## config.mk

```make
export PLATFORM = ihp-sg13g2
export DESIGN_NAME = clk_rst_ctrl
export DESIGN_NICKNAME = d
export VERILOG_FILES = /design/src/rtl/clk_rst_pkg.sv /design/src/rtl/clk_rst_ctrl_ce_div.sv /design/src/rtl/clk_rst_ctrl.sv
export SDC_FILE = /design/constraint.sdc
export NUM_CORES = 1
export LEC_CHECK = 0
export ABC_CLOCK_PERIOD_IN_PS = 1700
export BUFFER_PORTS_ARGS = -buffer_cell sg13g2_buf_4
export CAP_MARGIN = 20
export CORE_ASPECT_RATIO = 1.25
export CORE_MARGIN = 20
export CORE_UTILIZATION = 50
export CTS_BUF_LIST = sg13g2_buf_16
export DETAILED_ROUTE_END_ITERATION = 6
export HOLD_SLACK_MARGIN = 0.06
export PLACE_DENSITY = 0.77
export SLEW_MARGIN = 25
export SYNTH_ARGS = -nofsm -noshare
export SYNTH_HDL_FRONTEND = slang
export SYNTH_SLANG_ARGS = --single-unit
```

## constraint.sdc

```tcl
create_clock -name Clk -period 1.7 [get_ports Clk]
set_input_delay 0.34 -clock Clk [delete_from_list [all_inputs] [get_ports Clk]]
set_output_delay 0.34 -clock Clk [all_outputs]
set_load 0.005 [all_outputs]
```

## src/rtl/clk_rst_pkg.sv

```systemverilog
// Shared encodings for the clock/reset controller: FSM states, Mode values and
// the Mode-to-state decode used when leaving RESET or following Mode.
package clk_rst_pkg;

   typedef enum logic [2:0] {
      ST_RESET     = 3'd0,
      ST_RUN       = 3'd1,
      ST_HALT      = 3'd2,
      ST_STEP_WAIT = 3'd3,
      ST_STEP_EXEC = 3'd4
   } state_t;

   localparam logic [1:0] MODE_RUN      = 2'b00;
   localparam logic [1:0] MODE_HALT     = 2'b01;
   localparam logic [1:0] MODE_STEP     = 2'b10;
   localparam logic [1:0] MODE_HALT_ALT = 2'b11;

   // 11 is reserved and behaves exactly like halt.
   function automatic state_t mode_target(input logic [1:0] mode);
      state_t t;
      case (mode)
         MODE_RUN:  t = ST_RUN;
         MODE_STEP: t = ST_STEP_WAIT;
         default:   t = ST_HALT;
      endcase
      return t;
   endfunction

endpackage

```

## src/rtl/clk_rst_ctrl_ce_div.sv

```systemverilog
// One clock-enable channel: free counter compared against a live divide value,
// producing a registered one-cycle pulse every div+1 advancing cycles.
module ce_div #(
   parameter int DIV_W = 16
) (
   input  logic             clk,
   input  logic             rst_n,
   input  logic             clr,
   input  logic             adv,
   input  logic [DIV_W-1:0] div,
   output logic             hit,
   output logic             ce,
   output logic [DIV_W-1:0] cnt
);

   logic at_limit;

   // ">=" rather than "==" so a live decrease below cnt fires on the next advance
   // instead of running the counter round 2^DIV_W.
   assign at_limit = (cnt >= div);
   assign hit      = adv && at_limit;

   always_ff @(posedge clk or negedge rst_n) begin
      if (!rst_n) begin
         cnt <= '0;
         ce  <= 1'b0;
      end else begin
         ce <= hit && !clr;
         if (clr) begin
            cnt <= '0;
         end else if (adv) begin
            cnt <= at_limit ? '0 : cnt + 1'b1;
         end
      end
   end

endmodule

```

## src/rtl/clk_rst_ctrl.sv

```systemverilog
// Clock-enable and core-reset controller: stretched core reset, run/halt/
// single-step sequencing and N_CH divided clock-enable channels.
module clk_rst_ctrl
   import clk_rst_pkg::*;
#(
   parameter int N_CH       = 2,
   parameter int DIV_W      = 16,
   parameter int RST_CYCLES = 16
) (
   input  logic                  Clk,
   input  logic                  Rst,
   input  logic [N_CH*DIV_W-1:0] Div,
   input  logic [1:0]            Mode,
   input  logic                  Step,
   input  logic                  Sw_Rst,
   output logic [N_CH-1:0]       Ce,
   output logic                  Core_Rst,
   output logic                  Running,
   output logic                  Step_Done,
   output state_t                Dbg_State
);

   localparam int RC_W = (RST_CYCLES > 1) ? $clog2(RST_CYCLES) : 1;
   localparam logic [RC_W-1:0] RC_LAST = RC_W'(RST_CYCLES - 1);

   state_t            state;
   state_t            state_nxt;
   logic [RC_W-1:0]   rst_cnt;
   logic              stretch_done;
   logic              adv;
   logic              exec_hit;
   logic              done_pend;
   logic [N_CH-1:0]   hit;

   assign stretch_done = (rst_cnt == RC_LAST);
   assign Dbg_State    = state;

   // Handshake-free control: Mode and Sw_Rst are levels sampled every cycle,
   // Step is a pulse honoured only in STEP_WAIT; Sw_Rst overrides everything.

   always_ff @(posedge Clk or negedge Rst) begin
      if (!Rst) begin
         state <= ST_RESET;
      end else begin
         state <= state_nxt;
      end
   end

   always_comb begin
      state_nxt = state;
      if (Sw_Rst) begin
         state_nxt = ST_RESET;
      end else begin
         case (state)
            ST_RESET: begin
               if (stretch_done) state_nxt = mode_target(Mode);
            end
            ST_RUN, ST_HALT: begin
               state_nxt = mode_target(Mode);
            end
            ST_STEP_WAIT: begin
               state_nxt = mode_target(Mode);
               if ((state_nxt == ST_STEP_WAIT) && Step) state_nxt = ST_STEP_EXEC;
            end
            ST_STEP_EXEC: begin
               // A step runs to the core enable pulse regardless of Mode changes.
               if (hit[0]) state_nxt = mode_target(Mode);
            end
            default: state_nxt = ST_RESET;
         endcase
      end
   end

   always_comb begin
      adv      = 1'b0;
      exec_hit = 1'b0;
      if (!Sw_Rst) begin
         adv      = (state == ST_RUN) || (state == ST_STEP_EXEC);
         exec_hit = (state == ST_STEP_EXEC) && hit[0];
      end
   end

   always_ff @(posedge Clk or negedge Rst) begin
      if (!Rst) begin
         rst_cnt <= '0;
      end else if (Sw_Rst || (state != ST_RESET)) begin
         rst_cnt <= '0;
      end else if (!stretch_done) begin
         rst_cnt <= rst_cnt + 1'b1;
      end
   end

   // Core_Rst/Running are registered copies of the next state so they line up
   // with the state register; Step_Done trails the final Ce[0] by one cycle.
   always_ff @(posedge Clk or negedge Rst) begin
      if (!Rst) begin
         Core_Rst  <= 1'b1;
         Running   <= 1'b0;
         done_pend <= 1'b0;
         Step_Done <= 1'b0;
      end else begin
         Core_Rst  <= (state_nxt == ST_RESET);
         Running   <= (state_nxt == ST_RUN);
         done_pend <= exec_hit;
         Step_Done <= done_pend && !Sw_Rst;
      end
   end

   for (genvar k = 0; k < N_CH; k++) begin : g_ch
      logic [DIV_W-1:0] cnt_k;

      ce_div #(
         .DIV_W (DIV_W)
      ) u_ce_div (
         .clk   (Clk),
         .rst_n (Rst),
         .clr   (Sw_Rst),
         .adv   (adv),
         .div   (Div[k*DIV_W +: DIV_W]),
         .hit   (hit[k]),
         .ce    (Ce[k]),
         .cnt   (cnt_k)
      );
   end

endmodule

```

==> results.txt, run 1 <==
The worst setup path is launched from a flip-flop. The minimum clock period came out at 1.47 ns. For this run, the number of Yosys warnings is 1.

The insertion delay to the later sink of the worst-skew pair is roughly 0.16 ns. The H-tree generated during clock tree synthesis spans 3 levels. The vertical die dimension is 153 µm. The initial antenna violation count came to 0. Setup violations remaining at the end of the flow were counted as 0.

The violation count after the first detailed-routing iteration came out at 123. The count of distinct cell types in the synthesized netlist came out at 30. STA puts the critical path data required time at 1.72 ns.

The number of global-route vias before repair came to 2476. The number of cells upsized or downsized after cts is 0. The count of buffers added on input and output ports is 45. The power density over the cells is 433 nW/µm². The number of remaining DRC errors came out at 0. The initialized floorplan defines 29 standard-cell rows. For this run, the post-layout net count is about 450. The post-synthesis area per instance is 14.8 µm². The total die area is 19900 µm².

The starting density of the core is 51.8%. The worst setup path is captured at a flip-flop. Global routing used 6.70% of the available tracks across all layers. The placed cell area came out at 5780 µm². The detailed-route vias per instance is 6.05. The most critical setup path has its startpoint at Dbg_State[2]. The maximum VDD drop is about 3.6 mV. The I/O pin count came out at 46. The number of CTS-inserted buffers is 9.

The final clock skew is approximately 0.0026 ns. The number of routed nets with antenna violations came out at 0. The routability congestion estimate came out at roughly 0.53. The first-pass GRT wire length came out at 15200 µm. The worst endpoint data arrival time came out at 1.50 ns. The number of maximum-capacitance constraint violations came out at 0.

The fill cell total of the finished layout came out at between 500 and 600. The final non-filler cell total came out at 409. The largest fanout on the critical path is 6. The post-route standard cell area excluding fillers came out at 6210 µm². The signed area change from the synthesized netlist to the final layout came out at 21.8%. The number of hold violations in the final report is 0.

The post-route setup TNS came out at 0 ns. The number of sinks on the clock net is 45. In the synthesized netlist the dominant register cell turns out to be sg13g2_dfrbpq_1. The highest clock rate came out at approximately 680 MHz. The share of cells above drive strength 1 is 15.2%. The worst hold path stage count came out at 1. The post-route clock period utilization came out at 86.7%. The origin of the critical flop-to-flop path is Dbg_State[2]. The net count after synthesis is 383.

The average detailed-routed wire length per instance is 22.9 µm. The max-fanout violation count came out at 0. After clock tree synthesis, the clock-pin slew on the worst setup and hold paths is approximately 0.02 ns. The max-slew violation count is 0. The startpoint identified for the worst hold timing path is done_pend. 0 antenna diodes ended up in the layout. The tightest min-delay check is of the flip-flop to flip-flop type. Setup repair after global routing left no endpoint under its margin. The flow ran to the end, and the final reports show no timing, DRC or antenna violations. The clock tree from TritonCTS is done. The depth of the worst register-to-register path is 7. For this run, the register share of the synthesized area comes to around 43%.

The die span in x is ~130 µm. The region available for standard cell placement spans 9840 µm². For this floorplan the total number of well-tap instances is 0. The worst-case clock buffer depth is 2. The worst pin sits at a relative slew slack of between 80% and 90%. The transition time at the pin with the least slew margin is roughly 0.37 ns. For this design the static power due to leakage is ~260 nW.

The post-synthesis instance area came out at 5100 µm². The worst setup path is of the flip-flop to flip-flop kind. The register bit total from synthesis is 45. The overall routed net length came out at between 9000 and 10000 µm.

After global routing the overflow that remains totals 0. The pin count of the biggest net entering global routing is 9. The post-synthesis cell count came out at between 300 and 400.

Detailed placement finished with a half-perimeter wire length of 7490 µm. The cell total after placement came out at 397. The iteration count of the initial detailed-routing pass is 4. The tree is rooted in a sg13g2_buf_16. The count of hold buffers inserted by post-cts repair came out at 0. The number of setup buffers added after CTS is 0. Leaving out fill and tap cells, the most frequent cells in the layout are 45 x sg13g2_dfrbpq_1, 45 x sg13g2_buf_4, 33 x sg13g2_nor2_1. The via total after detailed routing is ~2500.
## worst max-delay path, stage by stage, from the launching register on
cell and delay [ns]:
sg13g2_dfrbpq_1 0.23, sg13g2_xor2_1 0.23, sg13g2_nand2_1 0.20, sg13g2_nor3_1 0.22
sg13g2_and2_1 0.17, sg13g2_nand2_1 0.07, sg13g2_xor2_1 0.11, sg13g2_nor3_1 0.11
## final cells by class
type,instances,area (µm²),area share [%]
clock buffers,9,408,6.58
clock inverters,3,16.3,0.263
inverters,26,142,2.28
multi-input cells,263,2650,42.7
flip-flops and latches,45,2200,35.5
repair buffers,63,784,12.6
## final timing paths
path,endpoint,slack [ns]
setup / recovery,g_ch[0].u_ce_div.cnt[7],0.23
hold / removal,Step_Done,0.26
setup reg to reg,g_ch[0].u_ce_div.cnt[7],0.23
hold reg to reg,Step_Done,0.26
max in group asynchronous,g_ch[0].u_ce_div.cnt[13],0.91
min in group asynchronous,g_ch[1].u_ce_div.cnt[5],0.39
## cell families (layout without fill, tap and decap cells)
family,Yosys count,after routing,synth area share [%]
flops,45,45,43.3
compound gates,57,57,11.6
xor+xnor,34,34,9.68
simple gates,172,172,30.8
buf+inv,37,101,4.70
## layer usage
metal	track usage, %	wire length, µm	share of wire [%]
Metal2	18.3	5470	58
Metal3	9.60	3750	40
Metal4	0.0474	140	1.5
Metal5	0	1	0.011
## cells in the mapped netlist, drive strengths merged, types with 11 or more instances
master	instances	area, µm²
a21oi	14	138
buf	11	98.0
dfrbpq	45	2200
inv	26	142
nand2	24	174
nand2b	21	191
nand3	13	118
nor2	35	261
nor2b	14	131
nor3	27	259
o21ai	26	236
xnor2	16	232
xor2	18	261
## through the flow
step,total power [mW],util [%],hold slack [ns],worst slack (ns)
finish,2.69,63.1,0.263,0.226
global route,2.76,63.1,0.278,0.111
CTS,2.70,63.1,0.263,0.235
detailed placement,1.60,58.8,0.260,0.0952
global placement,1.60,58.8,0.252,0.131
floorplan,1.52,-,0.246,0.359
## flip-flops by register name (all words and copies together), names as in the netlist
signal	cells
Core_Rst	1
Dbg_State	3
Running	1
Step_Done	1
done_pend	1
g_ch.u_ce_div.ce	2
g_ch.u_ce_div.cnt	32
rst_cnt	4
## power breakdown
group          total (mW)  internal (mW)  switching (mW)
Sequential           1.46           1.45         0.00748
Combinational       0.137         0.0724          0.0642
Clock                1.10          0.773           0.323
Power figures use the tool's default switching activity.
==> inputs of run 2 (changes only) <==
--- a/config.mk
+++ b/config.mk
@@ -8,13 +8,15 @@
 export ABC_CLOCK_PERIOD_IN_PS = 1700
 export BUFFER_PORTS_ARGS = -buffer_cell sg13g2_buf_4
 export CAP_MARGIN = 20
+export CELL_PAD_IN_SITES_DETAIL_PLACEMENT = 1
+export CELL_PAD_IN_SITES_GLOBAL_PLACEMENT = 2
 export CORE_ASPECT_RATIO = 1.25
 export CORE_MARGIN = 20
-export CORE_UTILIZATION = 50
+export CORE_UTILIZATION = 37
 export CTS_BUF_LIST = sg13g2_buf_16
 export DETAILED_ROUTE_END_ITERATION = 6
 export HOLD_SLACK_MARGIN = 0.06
-export PLACE_DENSITY = 0.77
+export PLACE_DENSITY = 0.87
 export SLEW_MARGIN = 25
 export SYNTH_ARGS = -nofsm -noshare
 export SYNTH_HDL_FRONTEND = slang
==> results.txt, run 2 (synthesis gave the netlist of run 1 again) <==
The starting density of the core came out at 37.9% (was 51.8%). The endpoint kind of the worst setup timing path is a flip-flop (unchanged). The number of inserted diodes is 0 (unchanged).

The number of CTS-inserted buffers came out at 9 (unchanged). The count of hold buffers inserted by post-cts repair is 0 (unchanged). The violation count after the first detailed-routing iteration is 45 (was 123).

The maximum VDD drop is 4.58 mV (was 3.62 mV). The iteration count of the initial detailed-routing pass came out at 4 (unchanged). The HPWL after detailed placement is 8230 µm (was 7490 µm). The number of hold violations in the final report came to 0 (unchanged). The final count of negative-setup-slack endpoints came to 0 (unchanged). The critical path launch point type is a primary input (was flip-flop). The highest clock rate is 700 MHz (was 678 MHz). The total congestion overflow is 0 (unchanged).

Unrepaired setup endpoints after global routing: false (unchanged). The vertical die dimension is 171 µm (was 153 µm). The number of setup buffers added after CTS was 0 (unchanged). The register name with the most flops is g_ch.u_ce_div.cnt (unchanged). The number of rows created at floorplan came to 34 (was 29). The number of tap cells added at floorplan is 0 (unchanged).

The signed area change from the synthesized netlist to the final layout is 22.7% (was 21.8%). Leaving out fill and tap cells, the most frequent cell in the layout is sg13g2_buf_4. The area taken by multi-input logic gates came to 2650 µm² (unchanged). The max-slew violation count came to 0 (unchanged). The number of routed nets with antenna violations was 0 (unchanged). The largest fanout on the critical path is 4 (was 6). The number of cells upsized or downsized after cts came out at 0 (unchanged). The worst min-delay path category is flip-flop to flip-flop (unchanged). The area of the core region is 13400 µm² (was 9840 µm²). The number of remaining DRC errors came to 0 (unchanged). The number of H-tree levels came to 3 (unchanged). The worst-case clock buffer depth came out at 2 (unchanged).

The share of cells above drive strength 1 came out at 15.7% (was 15.2%). The least setup slack across all paths after layout is 0.271 ns (was 0.226 ns). The detailed-route vias per instance is 5.85 (was 6.05). The number of sinks on the clock net is 45 (unchanged). The number of flip-flops under the largest register name came out at 32 (unchanged). The number of nets in the final layout came out at 451 (was 446).

Top library cells by usage in the layout, fill and taps aside: 46 x sg13g2_buf_4, 45 x sg13g2_dfrbpq_1, 33 x sg13g2_nor2_1 (was 45 x sg13g2_dfrbpq_1, 45 x sg13g2_buf_4, 33 x sg13g2_nor2_1). The initial antenna violation count came out at 0 (unchanged). The reported leakage power is 445 nW (was 263 nW). The routability congestion estimate is 0.511 (was 0.526). The number of maximum-capacitance constraint violations is 0 (unchanged).

The minimum clock period is 1.43 ns (was 1.47 ns). The fill cell total of the finished layout came out at 944 (was 519). The worst setup timing slack at the placement stage is 0.0710 ns (was 0.0952 ns).

The total die area is 24800 µm² (was 19900 µm²). The average detailed-routed wire length per instance came out at 24.2 µm (was 22.9 µm). The die span in x came out at 145 µm (was 130 µm). The post-route clock period utilization was 84.1% (was 86.7%). The first-pass GRT wire length came to 16700 µm (was 15200 µm). The register area is 2200 µm² (unchanged). The I/O pin count is 46 (unchanged).

The critical path class is primary input to flip-flop (was flip-flop to flip-flop). The number of global-route vias before repair came out at 2700 (was 2476). The final clock skew was 0.00130 ns (was 0.00256 ns). The clock tree from TritonCTS is done (unchanged).

The all-layer global routing usage is 5.92% (was 6.70%). The normalized max-slew margin came out at 89.0% (was 85.2%). The library cell used as clock root buffer was sg13g2_buf_16 (unchanged). Status: completed (unchanged). The pin count of the biggest net entering global routing is 9 (unchanged).

The insertion delay to the later sink of the worst-skew pair came out at 0.16 ns (about the same). The power density over the cells came out at 431 nW/µm² (was 433 nW/µm²). The clock-pin slew on the worst setup and hold paths is 0.02 ns (about the same).

The worst endpoint data arrival time is 1.47 ns (was 1.50 ns). The required time at the worst-slack endpoint is 1.74 ns (was 1.72 ns). The port buffer count was 45 (unchanged). The transition time at the pin with the least slew margin came to 0.275 ns (was 0.371 ns). The via total after detailed routing is 2420 (was 2475). The post-route setup TNS is 0 ns (unchanged). The max-fanout violation count came out at 0 (unchanged). The overall routed net length is 10000 µm (was 9360 µm).
[run 2: cell count changes in the layout (fill, tap and decap cells not counted), sizes merged]
| cell | delta |
|---|---|
| buf | +5 |
[run 2: cell type report]
cell class	instances	area share (%)
inverter	26	2.26
timing repair buffer	68	13.3
multi-input combinational	263	42.4
sequential	45	35.2
clock buffer	9	6.53
clock inverter	3	0.261
[run 2: per-layer routing]
layer   wire [µm]  vias up  track usage (%)
Metal5          0        -                0
Metal4         47        0                0
Metal3       3890       12             8.18
Metal2       6100     1060             16.7
Metal1          -     1348                -
[run 2: through the flow]
| stage | hold WS, ns | power [mW] | cell area (µm²) | cells | util, % |
|---|---|---|---|---|---|
| 6_report | 0.268 | 2.70 | 6250 | 414 | 46.5 |
| 5_1_grt | 0.276 | 2.77 | 6250 | 414 | 46.5 |
| 4_1_cts | 0.266 | 2.72 | 6250 | 414 | 46.5 |
| 3_5_place_dp | 0.265 | 1.61 | 5830 | 402 | 43.3 |
| 3_3_place_gp | 0.258 | 1.60 | 5830 | 402 | 43.3 |
| 2_1_floorplan | 0.246 | 1.52 | 5100 | 345 | - |
[run 2: worst paths after layout]
path | start | endpoint | slack (ns) | cells past startpoint
hold / removal | done_pend | Step_Done | 0.27 | 1
setup reg to reg | g_ch[0].u_ce_div.cnt[2] | g_ch[0].u_ce_div.cnt[0] | 0.27 | 8
max in group asynchronous | Rst | g_ch[0].u_ce_div.cnt[8] | 0.86 | 3
min in group asynchronous | Rst | g_ch[1].u_ce_div.cnt[6] | 0.39 | 1
setup / recovery | Div[0] | g_ch[0].u_ce_div.cnt[0] | 0.27 | 9
hold reg to reg | done_pend | Step_Done | 0.27 | 1
[run 2: power by group]
group / switching (mW) / internal, mW
logic: 0.0654 / 0.0743
registers: 0.00749 / 1.45
clock network: 0.329 / 0.774
[run 2: critical path, cell delays in order]
cell and delay (ns):
sg13g2_buf_4 0.06, sg13g2_nor2b_2 0.10, sg13g2_a221oi_1 0.08, sg13g2_a221oi_1 0.19, sg13g2_nor3_1 0.08, sg13g2_o21ai_1 0.19, sg13g2_buf_1 0.17, sg13g2_and2_1 0.14
sg13g2_a21o_1 0.12
==> inputs of run 3 (changes only) <==
--- a/config.mk
+++ b/config.mk
@@ -5,7 +5,7 @@
 export SDC_FILE = /design/constraint.sdc
 export NUM_CORES = 1
 export LEC_CHECK = 0
-export ABC_CLOCK_PERIOD_IN_PS = 1700
+export ABC_CLOCK_PERIOD_IN_PS = 1500
 export BUFFER_PORTS_ARGS = -buffer_cell sg13g2_buf_4
 export CAP_MARGIN = 20
 export CELL_PAD_IN_SITES_DETAIL_PLACEMENT = 1
==> constraint.sdc (replaced) <==
create_clock -name Clk -period 1.5 [get_ports Clk]
set_input_delay 0.3 -clock Clk [delete_from_list [all_inputs] [get_ports Clk]]
set_output_delay 0.3 -clock Clk [all_outputs]
set_load 0.005 [all_outputs]
==> results.txt, run 3 (synthesis gave the netlist of run 1 again) <==
The number of hold violations in the final report was 0 (unchanged). The depth of the worst register-to-register path came out at 9 (was 8). The HPWL after detailed placement came out at 8520 µm (was 8230 µm). Critical path cell sequence: xor2_1 > nor4_1 > nand4_1 > inv_1 > o21ai_1 > buf_2 > buf_1 > and2_1 > nor4_1 (was buf_4 > nor2b_2 > a221oi_1 > a221oi_1 > nor3_1 > o21ai_1 > buf_1 > and2_1 > a21o_1).

The normalized max-slew margin is 90.3% (was 89.0%). The pin count of the biggest net entering global routing was 9 (unchanged). The most common cell type on the critical path is sg13g2_nor4_1 (was sg13g2_a221oi_1). The max-slew violation count came out at 0 (unchanged). The critical path launch point type is a flip-flop (was primary input). The initial antenna violation count came to 0 (unchanged). The cell total after placement came out at 419 (was 402).

The register name with the most flops was g_ch.u_ce_div.cnt (unchanged). The routability congestion estimate came out at 0.516 (was 0.511). The logic depth of the worst path, buffers included is 9 (unchanged). The count of hold buffers inserted by post-cts repair is 0 (unchanged). The final non-filler cell total came to 433 (was 414). The number of routed nets with antenna violations is 0 (unchanged).

Top library cells by usage in the layout, fill and taps aside: 45 x sg13g2_buf_4, 44 x sg13g2_dfrbpq_1, 37 x sg13g2_buf_1 (was 46 x sg13g2_buf_4, 45 x sg13g2_dfrbpq_1, 33 x sg13g2_nor2_1). The gate family responsible for the most delay along the worst path is simple AND/OR/NAND/NOR gates (was compound AO/OA/AOI/OAI gates). The launching element of the worst setup path was g_ch[0].u_ce_div.cnt[15] (was Div[0]). The clock tree from TritonCTS was done (unchanged). The number of flip-flops under the largest register name was 32 (unchanged).

The final clock skew was 0.00201 ns (was 0.00130 ns). The I/O pin count came out at 46 (unchanged). The post-route clock period utilization came out at 90.8%. The insertion delay to the later sink of the worst-skew pair came out at 0.16 ns (about the same). The endpoint kind of the worst setup timing path is a flip-flop (unchanged).

The critical path class is flip-flop to flip-flop (was primary input to flip-flop). The number of maximum-capacitance constraint violations is 0 (unchanged). The worst-case clock buffer depth came out at 2 (unchanged). The worst endpoint data arrival time came to 1.38 ns (was 1.47 ns). The library cell used as clock root buffer was sg13g2_buf_16 (unchanged). The number of inserted diodes is 0 (unchanged). The transition time at the pin with the least slew margin is 0.243 ns (was 0.275 ns). The starting density of the core came out at 37.9% (unchanged). The die span in x is 145 µm (unchanged). The via total after detailed routing is 2545 (was 2420). Status: completed (unchanged). The port buffer count came out at 45 (unchanged).

The number of CTS-inserted buffers came out at 9 (unchanged). The share of cells above drive strength 1 came out at 16.2% (was 15.7%). The capturing instance or port of the critical path was done_pend (was g_ch[0].u_ce_div.cnt[0]). The required time at the worst-slack endpoint is 1.52 ns (was 1.74 ns).

The longest individual stage delay on the worst path is 0.25 ns (was 0.19 ns). The number of rows created at floorplan came out at 34 (unchanged). The largest fanout on the critical path came out at 4 (unchanged). The least setup slack across all paths after layout came to 0.138 ns (was 0.271 ns). The number of global-route vias before repair is 2735 (was 2700). The max-fanout violation count was 0 (unchanged). The violation count after the first detailed-routing iteration is 88 (was 45).

Unrepaired setup endpoints after global routing: false (unchanged). The area of the core region is 13400 µm² (unchanged). The number of nets in the final layout is 470 (was 451).

The power density over the cells is 478 nW/µm² (was 431 nW/µm²). The average detailed-routed wire length per instance is 24.4 µm (was 24.2 µm). The reported leakage power came out at 434 nW (was 445 nW). The worst hold margin is 0.261 ns (was 0.268 ns). The all-layer global routing usage is 6.08% (was 5.92%). The vertical die dimension came out at 171 µm (unchanged). The worst min-delay path category is flip-flop to flip-flop (unchanged). The setup slack of the most critical reg-to-reg path came out at 0.14 ns (was 0.27 ns). The first-pass GRT wire length came to 17200 µm (was 16700 µm).

The most common cell after layout, fill and taps aside is sg13g2_buf_4 (unchanged). The terminus of the critical flop-to-flop path is done_pend (was g_ch[0].u_ce_div.cnt[0]). The number of H-tree levels was 3 (unchanged).

The worst setup timing slack at the placement stage is -0.0819 ns (was 0.0710 ns). The cell with the largest stage delay on the worst path is sg13g2_nor4_1 (was sg13g2_a221oi_1). The overall routed net length came out at 10600 µm (was 10000 µm). The total congestion overflow came out at 0 (unchanged). The detailed-route vias per instance is 5.88 (was 5.85). The minimum clock period came out at 1.36 ns.

The total die area came out at 24800 µm² (unchanged). The clock-pin slew on the worst setup and hold paths is 0.02 ns (about the same). The number of tap cells added at floorplan came out at 0 (unchanged). The signed area change from the synthesized netlist to the final layout is 26.2% (was 22.7%). The number of remaining DRC errors was 0 (unchanged).

The final count of negative-setup-slack endpoints is 0 (unchanged). The highest clock rate is 734 MHz. The number of sinks on the clock net came out at 45 (unchanged). The count of buffering cells on the critical path with inverters included was 3 (was 2). The maximum VDD drop is 4.42 mV (was 4.58 mV). The iteration count of the initial detailed-routing pass was 4 (unchanged). The total power of the final layout came out at 3.08 mW (was 2.70 mW). The origin of the critical flop-to-flop path is g_ch[0].u_ce_div.cnt[15] (was g_ch[0].u_ce_div.cnt[2]).
## run 3: cell types whose count changed in the layout (fill, tap and decap cells not counted), sizes merged
cell / previous run / this run
buf: 77 / 96
## run 3: power breakdown
group	internal [mW]	switching (mW)	total (mW)
clock	0.877	0.382	1.26
sequential	1.64	0.00968	1.65
combinational	0.0888	0.0770	0.166
total	2.61	0.468	3.08
## run 3: metal layers
metal / wire length, µm / share of wire, % / up-vias / track usage (%)
Metal1: - / - / 1393 / -
Metal2: 6540 / 62 / 1127 / 17.4
Metal3: 3950 / 37 / 25 / 8.20
Metal4: 93 / 0.88 / 0 / 0
Metal5: 0 / 0 / - / 0
## run 3: what timing repair did
action / in CTS / in global routing
setup endpoints to repair: 0 / 19
resized for setup: 0 / 3
setup buffers: 0 / 2
## run 3: through the flow
step                      utilization [%]  setup TNS (ns)  area [µm²]
after CTS                            47.6               0        6400
after global placement               44.5           -1.02        5980
final                                47.8               0        6430
after detailed placement             44.5          -0.996        5980
after floorplan                         -               0        5100
after global routing                 47.8               0        6430
## run 3: worst min path at each step
stage               slack [ns]         to       from  depth (start not counted)
CTS                       0.27  Step_Done  done_pend                          1
detailed placement        0.26  Step_Done  done_pend                          1
global route              0.27  Step_Done  done_pend                          1
finish                    0.26  Step_Done  done_pend                          1
global placement          0.26  Step_Done  done_pend                          1
floorplan                 0.25  Step_Done  done_pend                          1
## run 3: cell type report
type	instances	area [µm²]
Timing Repair Buffer	87	996
Fill cell	953	7020
Clock buffer	9	408
Multi-Input combinational cell	263	2660
Clock inverter	3	16.3
Sequential cell	45	2210
Inverter	26	143
